$ cat src/rtl/ejector_buffered_pkg.sv
// ---------------------------------------------------------------------------
// ejector_buffered_pkg
// Shared definitions for the buffered local ejector:
//   - default channel count and flit width for the router datapath
//   - arbitration mode constants (fixed priority / round-robin)
//   - clog2 helper usable in parameter and port-width expressions
// ---------------------------------------------------------------------------
package ejector_buffered_pkg;

  localparam int WIDTH_PORT_DEF  = 64;
  localparam int NUM_CHANNEL_DEF = 5;

  localparam int ARB_FIXED = 0;
  localparam int ARB_RR    = 1;

  // Ceiling log2; clog2(1) = 0.
  function automatic int clog2(input int v);
    int r;
    int x;
    r = 0;
    x = v - 1;
    while (x > 0) begin
      r = r + 1;
      x = x >> 1;
    end
    return r;
  endfunction

endpackage

$ cat src/rtl/ejector_buffered_arbiter.sv
// ---------------------------------------------------------------------------
// eject_arbiter
// Combinational multi-grant arbiter for the local ejection port.
// Grants up to i_limit of the requesting channels in scan order:
//   ARB_FIXED : scan NUM_CHANNEL-1 down to 0
//   ARB_RR    : scan upward from i_rr_ptr, wrapping
// Ports:
//   i_local_vector  request bit per channel
//   i_limit         max grants this cycle (<= EJECT_WIDTH)
//   i_rr_ptr        round-robin start index
//   o_grant         grant bit per channel (subset of requests)
//   o_grant_idx     granted channel indices in scan order
//   o_grant_cnt     number of grants
//   o_rr_next       last granted index + 1 (mod NUM_CHANNEL), or i_rr_ptr
// ---------------------------------------------------------------------------
module eject_arbiter
  import ejector_buffered_pkg::*;
#(
  parameter int NUM_CHANNEL = NUM_CHANNEL_DEF,
  parameter int EJECT_WIDTH = 2,
  parameter int ARB_MODE    = ARB_FIXED,
  parameter int IDX_W       = 3,
  parameter int CNT_W       = 3
) (
  input  logic [NUM_CHANNEL-1:0] i_local_vector,
  input  logic [CNT_W-1:0]       i_limit,
  input  logic [IDX_W-1:0]       i_rr_ptr,
  output logic [NUM_CHANNEL-1:0] o_grant,
  output logic [IDX_W-1:0]       o_grant_idx [EJECT_WIDTH],
  output logic [CNT_W-1:0]       o_grant_cnt,
  output logic [IDX_W-1:0]       o_rr_next
);

  always_comb begin : scan
    int                     cnt;
    int                     idx_i;
    logic [IDX_W-1:0]       idx;
    logic [NUM_CHANNEL-1:0] mask;

    o_grant   = '0;
    o_rr_next = i_rr_ptr;
    for (int j = 0; j < EJECT_WIDTH; j++) begin
      o_grant_idx[j] = '0;
    end
    cnt   = 0;
    idx_i = 0;
    idx   = '0;
    mask  = '0;

    for (int k = 0; k < NUM_CHANNEL; k++) begin
      if (ARB_MODE == ARB_RR) begin
        idx_i = (int'(i_rr_ptr) + k) % NUM_CHANNEL;
      end else begin
        idx_i = NUM_CHANNEL - 1 - k;
      end
      idx  = IDX_W'(idx_i);
      // One-hot mask keeps the request test free of variable bit-selects.
      mask = NUM_CHANNEL'(1) << idx;
      if (|(i_local_vector & mask) && (cnt < int'(i_limit)) && (cnt < EJECT_WIDTH)) begin
        o_grant = o_grant | mask;
        for (int j = 0; j < EJECT_WIDTH; j++) begin
          if (j == cnt) begin
            o_grant_idx[j] = idx;
          end
        end
        cnt       = cnt + 1;
        o_rr_next = IDX_W'((idx_i + 1) % NUM_CHANNEL);
      end
    end

    o_grant_cnt = CNT_W'(cnt);
  end

endmodule

$ cat src/rtl/ejector_buffered.sv
// ---------------------------------------------------------------------------
// ejector_buffered
// Local ejector accepting up to EJECT_WIDTH locally-destined flits per cycle
// into a DEPTH-entry FIFO that drains to the PE over valid/ready.
// Ports:
//   clk          clock, rising edge
//   reset_n      asynchronous active-low reset
//   flits_in     packed channel flits, channel i at [i*WIDTH_PORT +: WIDTH_PORT]
//   localVector  bit i = flit i wants the local port
//   eject_grant  bit i = flit i accepted this cycle (combinational)
//   localFlit    FIFO head (0 when empty)
//   local_valid  FIFO non-empty
//   local_ready  PE takes localFlit this cycle
//   fifo_count   current occupancy
// ---------------------------------------------------------------------------
module ejector_buffered
  import ejector_buffered_pkg::*;
#(
  parameter int NUM_CHANNEL = NUM_CHANNEL_DEF,
  parameter int WIDTH_PORT  = WIDTH_PORT_DEF,
  parameter int EJECT_WIDTH = 2,
  parameter int DEPTH       = 4,
  parameter int ARB_MODE    = ARB_FIXED
) (
  input  logic                              clk,
  input  logic                              reset_n,
  input  logic [NUM_CHANNEL*WIDTH_PORT-1:0] flits_in,
  input  logic [NUM_CHANNEL-1:0]            localVector,
  output logic [NUM_CHANNEL-1:0]            eject_grant,
  output logic [WIDTH_PORT-1:0]             localFlit,
  output logic                              local_valid,
  input  logic                              local_ready,
  output logic [clog2(DEPTH):0]             fifo_count
);

  localparam int IDX_W = (clog2(NUM_CHANNEL) < 1) ? 1 : clog2(NUM_CHANNEL);
  localparam int PTR_W = (clog2(DEPTH) < 1) ? 1 : clog2(DEPTH);
  localparam int CNT_W = clog2(DEPTH) + 1;
  localparam int MEM_N = 1 << PTR_W;

  logic [WIDTH_PORT-1:0] r_mem [MEM_N];
  logic [PTR_W-1:0]      r_wr_ptr;
  logic [PTR_W-1:0]      r_rd_ptr;
  logic [CNT_W-1:0]      r_count;
  logic [IDX_W-1:0]      r_rr_ptr;

  logic [WIDTH_PORT-1:0] w_flit      [NUM_CHANNEL];
  logic [IDX_W-1:0]      w_grant_idx [EJECT_WIDTH];
  logic [PTR_W-1:0]      w_wr_addr   [EJECT_WIDTH];
  logic [CNT_W-1:0]      w_free;
  logic [CNT_W-1:0]      w_limit;
  logic [CNT_W-1:0]      w_grant_cnt;
  logic [IDX_W-1:0]      w_rr_next;
  logic [NUM_CHANNEL-1:0] w_grant;
  logic                  w_pop;

  for (genvar i = 0; i < NUM_CHANNEL; i++) begin : g_unpack
    assign w_flit[i] = flits_in[i*WIDTH_PORT +: WIDTH_PORT];
  end

  // Free space ignores a same-cycle pop so local_ready never reaches the
  // grant path. Limit is forced to 0 while in reset so no grant is issued.
  assign w_free  = CNT_W'(DEPTH) - r_count;
  always_comb begin
    w_limit = '0;
    if (reset_n) begin
      w_limit = (w_free > CNT_W'(EJECT_WIDTH)) ? CNT_W'(EJECT_WIDTH) : w_free;
    end
  end

  eject_arbiter #(
    .NUM_CHANNEL (NUM_CHANNEL),
    .EJECT_WIDTH (EJECT_WIDTH),
    .ARB_MODE    (ARB_MODE),
    .IDX_W       (IDX_W),
    .CNT_W       (CNT_W)
  ) u_arb (
    .i_local_vector (localVector),
    .i_limit        (w_limit),
    .i_rr_ptr       (r_rr_ptr),
    .o_grant        (w_grant),
    .o_grant_idx    (w_grant_idx),
    .o_grant_cnt    (w_grant_cnt),
    .o_rr_next      (w_rr_next)
  );

  assign eject_grant = w_grant;
  assign local_valid = (r_count != '0);
  assign localFlit   = local_valid ? r_mem[r_rd_ptr] : '0;
  assign fifo_count  = r_count;
  assign w_pop       = local_valid & local_ready;

  // Granted flits land in consecutive slots from the write pointer; the
  // pointer width makes the wrap modulo the power-of-two depth.
  for (genvar j = 0; j < EJECT_WIDTH; j++) begin : g_addr
    assign w_wr_addr[j] = r_wr_ptr + PTR_W'(j);
  end

  // Storage is data only: no reset, emptiness is tracked by r_count.
  always_ff @(posedge clk) begin
    for (int j = 0; j < EJECT_WIDTH; j++) begin
      if (j < int'(w_grant_cnt)) begin
        r_mem[w_wr_addr[j]] <= w_flit[w_grant_idx[j]];
      end
    end
  end

  always_ff @(posedge clk or negedge reset_n) begin
    if (!reset_n) begin
      r_wr_ptr <= '0;
      r_rd_ptr <= '0;
      r_count  <= '0;
      r_rr_ptr <= '0;
    end else begin
      r_wr_ptr <= r_wr_ptr + PTR_W'(w_grant_cnt);
      r_rd_ptr <= r_rd_ptr + PTR_W'(w_pop);
      r_count  <= r_count + w_grant_cnt - CNT_W'(w_pop);
      if (ARB_MODE == ARB_RR) begin
        r_rr_ptr <= w_rr_next;
      end
    end
  end

endmodule

$ cat config.mk
export PLATFORM = ihp-sg13g2
export DESIGN_NAME = ejector_buffered
export DESIGN_NICKNAME = d
export VERILOG_FILES = /design/src/rtl/ejector_buffered_pkg.sv /design/src/rtl/ejector_buffered_arbiter.sv /design/src/rtl/ejector_buffered.sv
export SDC_FILE = /design/constraint.sdc
export NUM_CORES = 1
export LEC_CHECK = 0
export ABC_AREA = 1
export BUFFER_PORTS_ARGS = -buffer_cell sg13g2_buf_2
export CORE_MARGIN = 20
export CORE_UTILIZATION = 60
export CTS_CLUSTER_SIZE = 6
export DETAILED_ROUTE_END_ITERATION = 16
export GPL_TIMING_DRIVEN = 0
export PLACE_DENSITY = 0.85
export SETUP_SLACK_MARGIN = 0.4
export SLEW_MARGIN = 20
export SYNTH_ARGS = -nofsm -noshare
export SYNTH_HDL_FRONTEND = slang
export SYNTH_SLANG_ARGS = --single-unit
$ cat constraint.sdc
create_clock -name clk -period 6.3 [get_ports clk]
set_clock_uncertainty 0.1 [all_clocks]
set_input_delay 0.63 -clock clk [delete_from_list [all_inputs] [get_ports clk]]
set_output_delay 0.63 -clock clk [all_outputs]
set_load 0.01 [all_outputs]
==> results.toml <==
[critical_path]
required_ns = 6.40
ff2ff_setup_slack_ns = 1.61
r2r-start = "fifo_count[1]"
cpPeakStageDelay_ns = 0.31
critical_path_class = "primary input to flip-flop"
crit_fanout = 8
worst_path_max_delay_cell = "buf_1"
critPathLaunchType = "primary input"
cp-end-kind = "flip-flop"
crit_arrival_ns = 5.22
r2r-end = "r_mem[3][36]"
rr_worst_depth = 35
critPathLaunch = "reset_n"

[clock_network]
cts_sinks = 263
htreeDepth = 3
clkSlewWorstSetupHoldPaths_ns = 0.02
holdBufCountCts = 0
clk_path_buf_depth = 3
clock-root-buffer = "buf_8"
numCtsBuffers = 53
cts_setup_buffers = 0
ctsResizeCount = 0
clk_latency_ns = 0.32
cts_tree = "done"

[power_and_ir_drop]
swShare = 0.457
internal_power_mw = 6.91
switchingPower_mw = 5.82
power.density_nw_per_um2 = 276
ir_worst_vdd_v = 0.00901
power_frac_clock = 0.140
finalPower_mw = 12.7
leakagePower_nw = 1150
power_frac_seq = 0.292
p_comb_frac = 0.568

[global_routing]
grt_overflow = 0
antenna_found_initial = 0
grt_max_degree = 9
grt_pass1_wl_um = 219000
groute.usage.overall = 0.248
first_global_vias = 25639

[final_layout]
area_growth_pct = 26.2
fillers = 2767
drive_gt1_frac = 0.161
final_nets = 4353
final_common_cell = "nand2_1"
final_cell_mix = "565 x nand2_1, 523 x a21oi_1, 489 x o21ai_1"
antenna_cells = 0

[worst_hold_path]
min-delay-start = "r_mem[2][48]"
min_to = "r_mem[2][48]"
hold_depth = 2
hp-class = "flip-flop to flip-flop"

[detailed_routing]
viasPerCell = 7.00
wl_metal4_um = 32200
ant_nets = 0
wl_per_cell_um = 39.7
metal3_length_um = 67100
drt-metal2-wl_um = 53200
vias = 28189
drcViolationCount = 0
dr.pass1.iters = 6
wl_um = 160000
drt_iter0_drc = 4279

[floorplan]
rows = 64
dieArea_um2 = 82200
die_height_um = 287
start_util = 0.613
io_pins = 401
core_um2 = 59600
die_width_um = 287
nWellTaps = 0

[timing]
period_minus_slack_ns = 5.13
worst_pin_slew_ns = 0.531
slew_headroom = 0.788
setup-violations-final = 0
finalHoldViolations = 0
rsz0062_at_grt = "false"
holdWs_ns = 0.193
fin_tns_setup_ns = 0
clock.fmax_ghz = 0.195
fanout_violations = 0
fin_crit_sh = 0.814
finalMaxSlewViolations = 0

[logic_synthesis]
syn_area_um2 = 36500
synth_seq_cells = 263
syn_inst = 3082
yosys_warnings = 1
ys_dominant_reg_cell = "dfrbpq_1"
ys_seq_area_frac = 0.353
avgSynthCellArea_um2 = 11.8
synth.distinct_cells = 28

[job]
drv_cap = 0

[placed_design]
place.gp.congestion = 0.665
io_buffers = 400
dp_hpwl_um = 132000

[status]
status = "completed"
power by group through the flow:
stage	clock network (mW)	logic, mW	registers, mW
6_report	1.78	7.23	3.72
4_1_cts	1.76	6.87	3.71
5_1_grt	1.82	7.53	3.75
3_3_place_gp	0	6.17	3.69
2_1_floorplan	0	3.81	3.66
3_5_place_dp	0	6.80	3.72
worst max-delay path by stage:
stage                         to  slack (ns)  depth (start not counted)
floorplan            r_mem[3][8]        3.43                         32
CTS                 r_mem[3][42]        1.40                         37
finish              r_mem[3][36]        1.17                         37
global route        r_mem[3][45]        1.02                         37
global placement    r_mem[2][36]        2.52                         28
detailed placement  r_mem[3][42]        1.05                         37
Yosys cell counts, types with 3 or more instances:
cell             n  share of area
buf_2           74          0.018
nor2_2           4         0.0012
inv_1          413          0.062
buf_8           22          0.014
inv_4            6         0.0018
and2_1           8         0.0020
dlygate4sd2_1    3         0.0012
a22oi_1        107          0.032
nor2b_1         17         0.0042
buf_1          160          0.032
nand2_1        565           0.11
inv_2           11         0.0022
dfrbpq_1       263           0.35
a21oi_1        523           0.13
xnor2_1          8         0.0032
o21ai_1        489           0.12
a21o_1          16         0.0056
nor3_2          12         0.0054
nand3_1        120          0.030
nand2_2         12         0.0036
nor3_1          20         0.0050
buf_4           47          0.019
nor2_1         118          0.023
nand2b_1        48          0.012
a221oi_1        13         0.0052
worst max-delay path, delay by kind of cell:
kind,cells,cell delay (ns)
buffers and inverters,19,2.97
AND/OR/NAND/NOR,18,1.60
layout make-up:
class	instances	area, um^2	area share
Multi-Input combinational cell	2081	18100	0.393
Sequential cell	263	12900	0.280
Timing Repair Buffer	633	5320	0.115
Buffer	306	3080	0.0668
Inverter	431	2410	0.0523
Clock buffer	57	2390	0.0519
Tie cell	256	1860	0.0403
Clock inverter	1	5.44	0.000118
through the flow:
stage / std cells / utilization / setup slack [ns] / instance area (um^2)
floorplan: 3337 / - / 3.43 / 38400
global placement: 3737 / 0.705 / 2.52 / 42000
finish: 4028 / 0.773 / 1.17 / 46100
CTS: 4028 / 0.773 / 1.40 / 46100
detailed placement: 3970 / 0.733 / 1.05 / 43700
global route: 4028 / 0.773 / 1.02 / 46100
cell families after synthesis:
kind of cell / Yosys count / synth area share
and+or+nand+nor: 925 / 0.199
AOI/OAI and AO/OA: 1148 / 0.294
other: 1 / 0.000199
xor gates and xnor gates: 8 / 0.00318
DFF: 263 / 0.353
buffers and inverters: 737 / 0.150
flip-flops by register name, summed over array words and instances, names as in the netlist:
register,cells
r_wr_ptr,2
r_mem,256
r_rd_ptr,2
fifo_count,3
layer usage:
| layer | share of wire | vias to the layer above | global-route usage |
|---|---|---|---|
| Metal2 | 0.33 | 12248 | 0.508 |
| Metal4 | 0.20 | 606 | 0.0856 |
| Metal5 | 0.047 | - | 0.0258 |
| Metal1 | - | 11926 | - |
| Metal3 | 0.42 | 3409 | 0.390 |
No activity file was read; power rests on OpenSTA's default activity.
